<file path="src/rtl/switch_pulse_conditioner.sv">
// Per-channel switch front end: 2-flop synchroniser, debounce filter and press one-shot.
// Define DEBOUNCE_AUTOREPEAT_EN to add hold-to-repeat pulses; the default build has none.
module switch_pulse_conditioner #(
    parameter int CHANNELS        = 2,
    parameter int DEBOUNCE_CYCLES = 16,
    parameter int REPEAT_DELAY    = 32,
    parameter int REPEAT_PERIOD   = 8
) (
    input  logic                clk,
    input  logic                reset,
    input  logic [CHANNELS-1:0] in,
    output logic [CHANNELS-1:0] level,
    output logic [CHANNELS-1:0] pulse
);

    localparam int CW = $clog2(DEBOUNCE_CYCLES + 1);
    localparam logic [CW-1:0] CNT_LAST = CW'(DEBOUNCE_CYCLES - 1);
    // An illegal parameter set leaves the strobes permanently quiet rather than misbehaving.
    localparam logic PARAMS_OK = (DEBOUNCE_CYCLES >= 1) && (REPEAT_DELAY >= 1) && (REPEAT_PERIOD >= 1);

    genvar gi;
    generate
        for (gi = 0; gi < CHANNELS; gi++) begin : g_chan
            logic          sync1_reg, sync2_reg;
            logic          level_reg, level_next;
            logic          pulse_reg, pulse_next;
            logic [CW-1:0] cnt_reg, cnt_next;
            logic          accept;
            logic          rise;

            always_comb begin
                accept     = (sync2_reg != level_reg) && (cnt_reg == CNT_LAST);
                rise       = accept && sync2_reg;
                level_next = accept ? sync2_reg : level_reg;
                cnt_next   = '0;
                if ((sync2_reg != level_reg) && !accept) begin
                    cnt_next = cnt_reg + 1'b1;
                end
            end

`ifdef DEBOUNCE_AUTOREPEAT_EN
            localparam int RMAX = (REPEAT_DELAY > REPEAT_PERIOD) ? REPEAT_DELAY : REPEAT_PERIOD;
            localparam int RW   = $clog2(RMAX + 1);
            localparam logic [RW-1:0] DELAY_LAST  = RW'(REPEAT_DELAY - 1);
            localparam logic [RW-1:0] PERIOD_LAST = RW'(REPEAT_PERIOD - 1);

            logic [RW-1:0] rcnt_reg, rcnt_next;
            logic          rphase_reg, rphase_next;
            logic          rep_fire;

            // rphase_reg=0 waits out the initial delay, 1 runs the steady repeat period.
            // Gating on level_next suppresses a repeat on the very edge the release is accepted.
            always_comb begin
                rep_fire    = 1'b0;
                rcnt_next   = rcnt_reg;
                rphase_next = rphase_reg;
                if (!level_reg || !level_next) begin
                    rcnt_next   = '0;
                    rphase_next = 1'b0;
                end else if (!rphase_reg) begin
                    if (rcnt_reg == DELAY_LAST) begin
                        rep_fire    = 1'b1;
                        rcnt_next   = '0;
                        rphase_next = 1'b1;
                    end else begin
                        rcnt_next = rcnt_reg + 1'b1;
                    end
                end else begin
                    if (rcnt_reg == PERIOD_LAST) begin
                        rep_fire  = 1'b1;
                        rcnt_next = '0;
                    end else begin
                        rcnt_next = rcnt_reg + 1'b1;
                    end
                end
                pulse_next = (rise || rep_fire) && PARAMS_OK;
            end

            always_ff @(posedge clk or negedge reset) begin
                if (!reset) begin
                    rcnt_reg   <= '0;
                    rphase_reg <= 1'b0;
                end else begin
                    rcnt_reg   <= rcnt_next;
                    rphase_reg <= rphase_next;
                end
            end
`else
            always_comb begin
                pulse_next = rise && PARAMS_OK;
            end
`endif

            always_ff @(posedge clk or negedge reset) begin
                if (!reset) begin
                    sync1_reg <= 1'b0;
                    sync2_reg <= 1'b0;
                    cnt_reg   <= '0;
                    level_reg <= 1'b0;
                    pulse_reg <= 1'b0;
                end else begin
                    sync1_reg <= in[gi];
                    sync2_reg <= sync1_reg;
                    cnt_reg   <= cnt_next;
                    level_reg <= level_next;
                    pulse_reg <= pulse_next;
                end
            end

            assign level[gi] = level_reg;
            assign pulse[gi] = pulse_reg;
        end
    endgenerate

endmodule

</file>
<file path="config.mk">
export PLATFORM = ihp-sg13g2
export DESIGN_NAME = switch_pulse_conditioner
export DESIGN_NICKNAME = d
export VERILOG_FILES = /design/src/rtl/switch_pulse_conditioner.sv
export SDC_FILE = /design/constraint.sdc
export NUM_CORES = 1
export LEC_CHECK = 0
export ABC_AREA = 1
export BUFFER_PORTS_ARGS = -buffer_cell sg13g2_buf_2
export CAP_MARGIN = 20
export CORE_AREA = 20 20 83 86
export DETAILED_ROUTE_END_ITERATION = 7
export DIE_AREA = 0 0 103 106
export PLACE_DENSITY = 0.6
export SYNTH_ARGS = -nofsm -noshare
export SYNTH_HDL_FRONTEND = slang
export SYNTH_SLANG_ARGS = --single-unit
</file>
<file path="constraint.sdc">
create_clock -name clk -period 1.05 [get_ports clk]
set_input_delay 0.21 -clock clk [delete_from_list [all_inputs] [get_ports clk]]
set_output_delay 0.21 -clock clk [all_outputs]
set_load 0.01 [all_outputs]
</file>
# Word-level counts from Yosys, hierarchy flattened
# Cells that the tools add are included.
dict set report word_totals {
  reg_bits 18
  inputBits 4
  word_cells 26
}
dict set report op_classes {
  reduce_logical 8
  n_addsub 2
  eq_ne 4
  muxes 2
}
# op count
set ops {}
lappend ops {{$add A5 B1 Y5 const B} 2}
lappend ops {{$eq A5 B4 Y1 const B} 2}
lappend ops {{$mux W5} 2}
lappend ops {{$logic_and A1 B1 Y1} 6}
lappend ops {{$logic_not A1 Y1} 2}
lappend ops {{$ne A1 B1 Y1} 2}

# Logic depth before layout (Yosys ltp)
# Gate-level depths: netlist of the first run.
dict set report logic_depth {
  ltp_word 5
  mapped_depth 5
}

# Worst setup path before layout of the first run
# Ideal clock, no wire load.
dict set report synth_path {
  path_type {register -> register}
  startpoint {register g_chan[1].cnt_reg[0]}
  endpoint {register g_chan[1].level_reg}
  slack_ps 377
  setup_ps 119
  t_arrival_ps 553
  stages_incl_launch_ff 5
  n_path_buf 0
  cell_sequence {dfrbpq_1 -> nand3_1 -> nor2_2 -> nand3_1 -> nand2_1}
}
dict set report synth_between {
  elab_chain_len 2
}
# element line
set synth_lines {}
lappend synth_lines {{start, declared} 27} ;# logic [CW-1:0] cnt_reg, cnt_next;
lappend synth_lines {{start signal, assigned} 104} ;# cnt_reg <= cnt_next;
lappend synth_lines {{$eq A5 B4 Y1} 32} ;# accept = (sync2_reg != level_reg) && (cnt_reg == CNT_LAST);
lappend synth_lines {{$logic_and A1 B1 Y1} 32}
lappend synth_lines {{end signal, assigned} 105} ;# level_reg <= level_next;
lappend synth_lines {{end, declared} 25} ;# logic level_reg, level_next;
# No other way between the ends.
# A chain may end at the register's enable or synchronous reset.

# Worst setup path in the final report of the first run
dict set report layout_path {
  startpoint {register g_chan[0].cnt_reg[0]}
  endpoint {register g_chan[0].level_reg}
}
dict set report layout_between {
  elab_chain_len 2
}
# element line
set layout_lines {}
lappend layout_lines {{start, declared} 27}
lappend layout_lines {{start signal, assigned} 104}
lappend layout_lines {{$eq A5 B4 Y1} 32}
lappend layout_lines {{$logic_and A1 B1 Y1} 32}
lappend layout_lines {{end signal, assigned} 105}
lappend layout_lines {{end, declared} 25}
# No other way between the ends.

==> summary.txt, run 1 <==
Power Dens Cells: 893 nW/um2
Reg2Reg Launch Point: g_chan[0].cnt_reg[0]
# setup viols final: 0
Slew @ Worst Pin: 0.214 ns
largest area contributor in the netlist: dfrbpq_1
Seq cells post-synth: 18
share of cells above drive strength 1: 19.2%
Yosys top cell area share: 69.6%
grt ovf: 0
Num CTS Buffers: 5
Initial Util: 33.6%
setup ws final: 0.282 ns
min Tclk post-route: 0.768 ns
worst clock skew: 0.00501 ns
Post-Synthesis Cells: 66
P_leak: 154 nW
Buffers on Ports: 7
vias: 422
R2R setup slack: 0.28 ns
CP endpoint kind: flop
total track usage: 2.49%
HP Class: input port to flop
Die Span X: 103 um
critical path type: flop to flop
largest net degree at the start of global routing: 9
Mean Syn Cell Area: 19.2 um2
WP data arrival: 0.84 ns
Cell Rows: 16
syn nets: 70
final wirelength: 1460 um
relative slew slack: 91.4%
Post-DP HPWL: 1080 um
core area: 3770 um2
max reg flops: 10
highest clock rate: 1.30 GHz
Synth top cells by count: 18 x dfrbpq_1, 10 x inv_1, 8 x nand2_1
Resized Gates After CTS: 0
status: complete, no violations
drt pass-1 iters: 3
Main synth FF type: dfrbpq_1
initial antenna violation count: 0
RSZ-0062 raised after global routing: false
post-layout util: 36.3%
post-route clock period utilization: 73.2%
DRT antenna net count: 0
# Taps: 0
setup repair bufs after CTS: 0
total number of H-tree levels: 2
worst skew pair latency: 0.19 ns
sequential area share after synthesis: 69.6%
Startpoint Class: flop
FILL cells: 240
Clk pin slew, worst setup/hold paths: 0.06 ns
Area contributors post-synth: dfrbpq_1 70%, nand2_1 4.6%, inv_1 4.3%, nor2_1 3.4%, nand3_1 2.9%
Hold Vio Cnt, Final: 0
Max Slew Vio Count: 0
dpl ws: 0.305 ns
DR iter-0 viols: 15
root buf cell: buf_2
Synth cell types: 13
DIE AREA: 10900 um2
max-fanout violation count: 0
DIE HEIGHT: 106 um
yosys warns: 1
crit path max fanout: 4
number of global-route vias before repair: 484
DR WL/cell: 18.7 um
Worst setup startpoint: g_chan[0].cnt_reg[0]
Setup TNS: 0 ns
GPL Wtd Cong: 0.471
Post-CTS Hold Buffers: 0
Cell Area, Synth: 1270 um2
worst ir drop on vdd: 4.73 mV
P&R area growth vs syn: 8.31%
n_diodes: 0
via/cell ratio: 5.41
Req. time, crit path: 1.12 ns
total I/O pin count: 8
DRC Markers: 0
global-route wire length before repair: 2690 um
max-cap viol count: 0
total power: 1.22 mW
nets: 82
hold wc startpoint: in[1]
clk buf depth: 2
top-count cell post-synth: dfrbpq_1
clock tree sinks: 18
TritonCTS clock tree: built
## area by class of cell
| type | instances | area, um2 | area share, % |
|---|---|---|---|
| Inverter | 10 | 54.4 | 3.97 |
| Timing Repair Buffer | 9 | 78.0 | 5.69 |
| Multi-Input combinational cell | 34 | 301 | 22.0 |
| Sequential cell | 18 | 882 | 64.3 |
| Clock inverter | 2 | 10.9 | 0.794 |
| Clock buffer | 5 | 45.4 | 3.31 |
## logic make-up after synthesis
family / Yosys count / synth area share (%)
simple gates: 26 / 17.2
xor+xnor: 2 / 2.29
compound gates: 6 / 4.30
flops: 18 / 69.6
buf+inv: 14 / 6.59
## worst max-delay path, stage by stage, from the launching register on
cell and delay, ns:
dfrbpq_1 0.21, nand3_1 0.18, nor2_2 0.10, nand3_1 0.11
nand2_1 0.05
## worst paths after layout
check / endpoint / cells after the start
worst max-delay path: g_chan[0].level_reg / 4
max in group asynchronous: g_chan[1].level_reg / 2
worst min register to register: g_chan[0].sync2_reg / 0
worst min-delay path: g_chan[1].sync1_reg / 1
worst max register to register: g_chan[0].level_reg / 4
min in group asynchronous: g_chan[1].sync2_reg / 1
## routing by layer
metal / track usage, % / part of all wire (%) / up-vias / wire, um
Metal5: 0 / 0 / - / 0
Metal4: 0 / 0.55 / 0 / 8
Metal3: 4.05 / 48 / 5 / 701
Metal2: 6.25 / 51 / 179 / 749
Metal1: - / - / 238 / -
## power breakdown
group	switching, mW	internal, mW	total (mW)
registers	0.00808	0.942	0.950
clock network	0.143	0.100	0.243
logic	0.0199	0.0114	0.0314
## placed cells by master (no fill, tap or decap), drive strengths merged
| master | n |
|---|---|
| a21oi | 2 |
| buf | 14 |
| dfrbpq | 18 |
| inv | 12 |
| nand2 | 8 |
| nand3 | 4 |
| nor2 | 8 |
| nor2b | 4 |
| nor3 | 2 |
| o21ai | 4 |
| xnor2 | 2 |
## stage by stage
| stage | hold WS, ns | instances | area (um2) |
|---|---|---|---|
| after floorplan | 0.184 | 66 | 1270 |
| final | 0.102 | 78 | 1370 |
| after global routing | 0.0696 | 78 | 1370 |
| after CTS | 0.100 | 78 | 1370 |
| after global placement | 0.184 | 71 | 1320 |
| after detailed placement | 0.184 | 71 | 1320 |
Note: power is estimated with default switching activity, not from simulation.
==> run 2, diff against run 1 <==
Clock period 1.05 ns to 0.8 ns, I/O delays scaled along.
==> run 2 against run 1 <==
  * Fmax hardly changed
  * Core utilization is 1.3 points higher
  * Register-to-register slack worse by 0.25 ns
  * Clock skew hardly changed
  * Sequential share of layout area is 1.7 points lower
  * Cell area is 3.6% higher
  * Final cell count is 6.4% higher
  * Critical path type unchanged
==> summary.txt, run 2 (synthesis results as in run 1) <==
GPL Wtd Cong: 0.471 (unchanged)
WHS Endpoint: g_chan[1].sync1_reg
# setup viols final: 0 (unchanged)
global-route wire length before repair: 2420 um (-9.9%)
Startpoint Class: flop
TritonCTS clock tree: built
clk buf depth: 2 (unchanged)
post-route clock period utilization: 96.0% (+23 points)
total number of H-tree levels: 2 (unchanged)
Hold Vio Cnt, Final: 0 (unchanged)
dpl ws: 0.0573 ns (-0.248 ns)
nets: 87 (+6.1%)
final wirelength: 1520 um (+4.4%)
Initial Util: 33.6% (unchanged)
Reg2Reg Launch Point: g_chan[0].cnt_reg[1]
WP data arrival: 0.83 ns (about the same)
total track usage: 2.25% (-0.24 points)
worst clock skew: 0.00463 ns (-0.000377 ns)
final hold slack: 0.0580 ns (-0.0444 ns)
max-cap viol count: 0 (unchanged)
min Tclk post-route: 0.768 ns (-0.000655 ns)
Reg area: 889 um2 (+0.82%)
DRT antenna net count: 0 (unchanged)
CP Cell Sequence: nand3_1, buf_2, nor2_2, nand3_1, nand2_1
Die Span X: 103 um (unchanged)
P_leak: 153 nW (-1.1%)
DIE HEIGHT: 106 um (unchanged)
Hold Crit Depth: 1 (unchanged)
Cell Rows: 16 (unchanged)
Buffers on Ports: 7 (unchanged)
highest clock rate: 1.30 GHz (about the same)
CP endpoint kind: flop
R2R depth: 5 (+1)
DR WL/cell: 18.3 um (-1.9%)
most frequent cells in the layout: 15 x buf_2, 14 x dfrbpq_1, 12 x inv_1
crit path max fanout: 3 (-1)
Worst R2R End: g_chan[0].level_reg
most used cell, CP: nand3_1
FILL cells: 242 (+0.83%)
n_diodes: 0 (unchanged)
Slew @ Worst Pin: 0.201 ns (-0.0131 ns)
clock tree sinks: 18 (unchanged)
P&R area growth vs syn: 12.2%
status: complete, no violations
core area: 3770 um2 (unchanged)
hold wc startpoint: in[1]
Max Slew Vio Count: 0 (unchanged)
Clk pin slew, worst setup/hold paths: 0.05 ns (about the same)
max-fanout violation count: 0 (unchanged)
Req. time, crit path: 0.87 ns (-0.25 ns)
drt pass-1 iters: 2 (-1)
DR WL Metal4: 35 um (+340%)
share of cells above drive strength 1: 26.5% (+7.3 points)
vias: 428 (+1.4%)
setup ws final: 0.0323 ns (-0.249 ns)
Post-DP HPWL: 1070 um (-0.90%)
highest-delay cell along the critical path: dfrbpq_2
Setup TNS: 0 ns (unchanged)
Metal3 WL: 686 um (-2.1%)
root buf cell: buf_2
worst skew pair latency: 0.18 ns (about the same)
worst ir drop on vdd: 3.53 mV (-25%)
DIE AREA: 10900 um2 (unchanged)
relative slew slack: 92.0% (+0.52 points)
DR iter-0 viols: 6 (-9)
critical path type: flop to flop
total I/O pin count: 8 (unchanged)
max reg flops: 10 (unchanged)
post-layout util: 37.6% (+1.3 points)
final instance area: 1420 um2 (+3.6%)
initial antenna violation count: 0 (unchanged)
Power Dens Cells: 1130 nW/um2 (+27%)
post-placement cell area: 1320 um2 (+0.28%)
DRC Markers: 0 (unchanged)
grt ovf: 0 (unchanged)
Post-CTS Hold Buffers: 0 (unchanged)
number of global-route vias before repair: 429 (-11%)
area occupied by multi-input gates: 301 um2 (unchanged)
WL Metal2: 801 um (+6.9%)
CP max stage delay: 0.20 ns (about the same)
# Taps: 0 (unchanged)
most common cell after layout, fill and taps aside: buf_2
HP Class: input port to flop
largest net degree at the start of global routing: 9 (unchanged)
via/cell ratio: 5.16 (-4.7%)
R2R setup slack: 0.03 ns (-0.25 ns)
Num CTS Buffers: 5 (unchanged)
-- run 2: cell types whose count changed in the layout (fill, tap and decap cells not counted), sizes merged --
cell,before,now
buf,14,19
-- run 2: layer usage --
layer / track usage [%] / part of all wire, %
Metal2: 5.70 / 53
Metal3: 3.62 / 45
Metal4: 0 / 2.3
Metal5: 0 / 0
-- run 2: how the worst max path moves through the flow --
stage	start	to	slack (ns)
3_3_place_gp	g_chan[1].cnt_reg[0]	g_chan[1].level_reg	0.08
6_report	g_chan[0].cnt_reg[1]	g_chan[0].level_reg	0.03
2_1_floorplan	g_chan[1].cnt_reg[0]	g_chan[1].level_reg	0.13
4_1_cts	g_chan[1].cnt_reg[0]	g_chan[1].level_reg	0.04
5_1_grt	g_chan[0].cnt_reg[1]	g_chan[0].level_reg	-0.05
3_5_place_dp	g_chan[1].cnt_reg[0]	g_chan[1].level_reg	0.06
-- run 2: worst max-delay path, delay by kind of cell (launching register included) --
family,cells,cell delay (ns)
DFF,1,0.20
and+or+nand+nor,4,0.34
buffers and inverters,1,0.11
-- run 2: where the power goes --
part           switching [mW]  internal [mW]
logic                  0.0277         0.0178
registers              0.0115           1.24
clock network           0.182          0.131
total                   0.221           1.39
-- run 2: what timing repair did --
| item | 4_1_cts | 5_1_grt |
|---|---|---|
| endpoints found under the setup margin | 0 | 5 |
| setup buffers | 0 | 5 |
| resized for setup | 0 | 4 |
-- run 2: through the flow --
stage,total power [mW],instances
floorplan,1.28,66
global placement,1.31,71
detailed placement,1.31,71
CTS,1.62,78
global route,1.67,83
finish,1.61,83
-- run 2: area by class of cell --
type / count / share of cell area (%)
repair buffers: 14 / 8.43
inverters: 10 / 3.83
multi-input cells: 34 / 21.2
flip-flops and latches: 18 / 62.6
clock inverters: 2 / 0.766
clock buffers: 5 / 3.19
==> run 3, diff against run 2 <==
Settings changed: SETUP_SLACK_MARGIN from default to 0.1, SKIP_CTS_REPAIR_TIMING from default to 1.
Clock period 0.8 ns to 0.89 ns, I/O delays scaled along.
==> run 3 against run 2 <==
  * Total power shrank 9.9%
  * Worst hold slack gained 0.016 ns
  * Critical path depth shrank 1
  * Via count shrank 1.4%
  * Combinational power shrank 8.6%
==> summary.txt, run 3 (synthesis results as in run 1) <==
DR WL Metal4: 10 um (-71%)
total I/O pin count: 8 (unchanged)
clock tree sinks: 18 (unchanged)
DR WL/cell: 18.7 um (+2.1%)
n_diodes: 0 (unchanged)
number of global-route vias before repair: 431 (+0.47%)
CP Cell Sequence: xnor2_1, nor2b_1, nand3_1, nand2_1
min Tclk post-route: 0.734 ns (-0.0338 ns)
Max Slew Vio Count: 0 (unchanged)
Startpoint Class: flop
# Taps: 0 (unchanged)
WP data arrival: 0.80 ns (-0.03 ns)
DIE HEIGHT: 106 um (unchanged)
Metal3 WL: 706 um (+2.9%)
worst ir drop on vdd: 5.81 mV (+65%)
max-fanout violation count: 0 (unchanged)
post-route clock period utilization: 82.5% (-14 points)
Slew @ Worst Pin: 0.199 ns (-0.00279 ns)
nets: 86 (-1.1%)
clock share of power: 19.7% (+0.2 points)
HP Class: input port to flop
DR iter-0 viols: 7 (+1)
crit path max fanout: 4 (+1)
FILL cells: 248 (+2.5%)
DRT antenna net count: 0 (unchanged)
DIE AREA: 10900 um2 (unchanged)
core area: 3770 um2 (unchanged)
largest net degree at the start of global routing: 9 (unchanged)
P_int: 1.25 mW (-10%)
max reg flops: 10 (unchanged)
Seq pwr share: 77.4% (-0.3 points)
highest clock rate: 1.36 GHz (+4.6%)
setup ws final: 0.156 ns (+0.124 ns)
highest-delay cell along the critical path: dfrbpq_2
CP max stage delay: 0.20 ns (about the same)
Cell Count Post-Placement: 71 (unchanged)
status: complete, no violations
# setup viols final: 0 (unchanged)
WL Metal2: 821 um (+2.5%)
grt ovf: 0 (unchanged)
top sig layer: Metal4
initial antenna violation count: 0 (unchanged)
P_leak: 151 nW (-0.91%)
final wirelength: 1540 um (+0.92%)
Hold Vio Cnt, Final: 0 (unchanged)
sw power: 0.204 mW (-7.9%)
P&R area growth vs syn: 11.3%
CP endpoint kind: flop
Setup TNS: 0 ns (unchanged)
Cell Rows: 16 (unchanged)
drt pass-1 iters: 2 (unchanged)
relative slew slack: 92.1% (+0.11 points)
Sw Share: 14.0% (+0.31 points)
most frequent cells in the layout: 14 x dfrbpq_1, 13 x buf_2, 12 x inv_1
total track usage: 2.27% (+0.019 points)
RSZ-0062 raised after global routing: true
Non-Filler Instances: 82 (-1.2%)
DRC Markers: 0 (unchanged)
critical path type: flop to flop
worst skew pair latency: 0.18 ns (about the same)
global-route wire length before repair: 2490 um (+3.0%)
worst clock skew: 0.00531 ns (+0.000670 ns)
share of cells above drive strength 1: 24.4% (-2.1 points)
max-cap viol count: 0 (unchanged)
most common cell after layout, fill and taps aside: dfrbpq_1
Clk pin slew, worst setup/hold paths: 0.06 ns (about the same)
Req. time, crit path: 0.96 ns (+0.09 ns)
clk buf depth: 2 (unchanged)
Num CTS Buffers: 5 (unchanged)
vias: 422 (-1.4%)
via/cell ratio: 5.15 (-0.20%)
total number of H-tree levels: 2 (unchanged)
GPL Wtd Cong: 0.471 (about the same)
combinational power share: 2.9% (about the same)
TritonCTS clock tree: built
Post-DP HPWL: 1070 um (+0.44%)
dpl ws: 0.152 ns (+0.0949 ns)
Initial Util: 33.6% (unchanged)
Die Span X: 103 um (unchanged)
Buffers on Ports: 7 (unchanged)
post-layout util: 37.4% (-0.29 points)
Power Dens Cells: 1030 nW/um2 (-9.2%)
root buf cell: buf_2
-- run 3: through the flow --
| step | hold WS, ns | power (mW) | area [um2] |
|---|---|---|---|
| finish | 0.0745 | 1.45 | 1410 |
| global route | 0.0514 | 1.50 | 1410 |
| CTS | 0.0699 | 1.45 | 1370 |
| detailed placement | 0.184 | 1.18 | 1320 |
| global placement | 0.184 | 1.17 | 1320 |
| floorplan | 0.184 | 1.15 | 1270 |
-- run 3: routing by layer --
| layer | GRT usage [%] | vias up |
|---|---|---|
| Metal5 | 0 | - |
| Metal4 | 0 | 0 |
| Metal1 | - | 246 |
| Metal2 | 6.21 | 174 |
| Metal3 | 3.32 | 2 |
-- run 3: layout make-up --
class / instances / area (um2) / share of cell area [%]
inverters: 10 / 54.4 / 3.86
flip-flops and latches: 18 / 889 / 63.1
clock buffers: 5 / 45.4 / 3.22
repair buffers: 13 / 109 / 7.72
clock inverters: 2 / 10.9 / 0.772
multi-input cells: 34 / 301 / 21.4
-- run 3: critical path, delay by kind of cell (launching register included) --
family | cells | cell delay, ns
xor gates and xnor gates | 1 | 0.14
DFF | 1 | 0.20
and+or+nand+nor | 3 | 0.27
-- run 3: power by group through the flow --
stage / clock network [mW] / registers [mW] / logic (mW)
finish: 0.286 / 1.12 / 0.0416
global route: 0.332 / 1.12 / 0.0468
CTS: 0.293 / 1.12 / 0.0389
detailed placement: 0 / 1.14 / 0.0386
global placement: 0 / 1.14 / 0.0373
floorplan: 0 / 1.14 / 0.0182
-- run 3: path summary, 6_finish.rpt --
check / cells past startpoint / slack (ns) / start / endpoint
max in group asynchronous: 2 / 0.43 / reset / g_chan[0].cnt_reg[4]
hold / removal: 1 / 0.07 / in[1] / g_chan[1].sync1_reg
setup reg to reg: 4 / 0.16 / g_chan[0].level_reg / g_chan[0].level_reg
hold reg to reg: 0 / 0.20 / g_chan[0].sync1_reg / g_chan[0].sync2_reg
min in group asynchronous: 1 / 0.19 / reset / g_chan[1].sync2_reg
setup / recovery: 4 / 0.16 / g_chan[0].level_reg / g_chan[0].level_reg
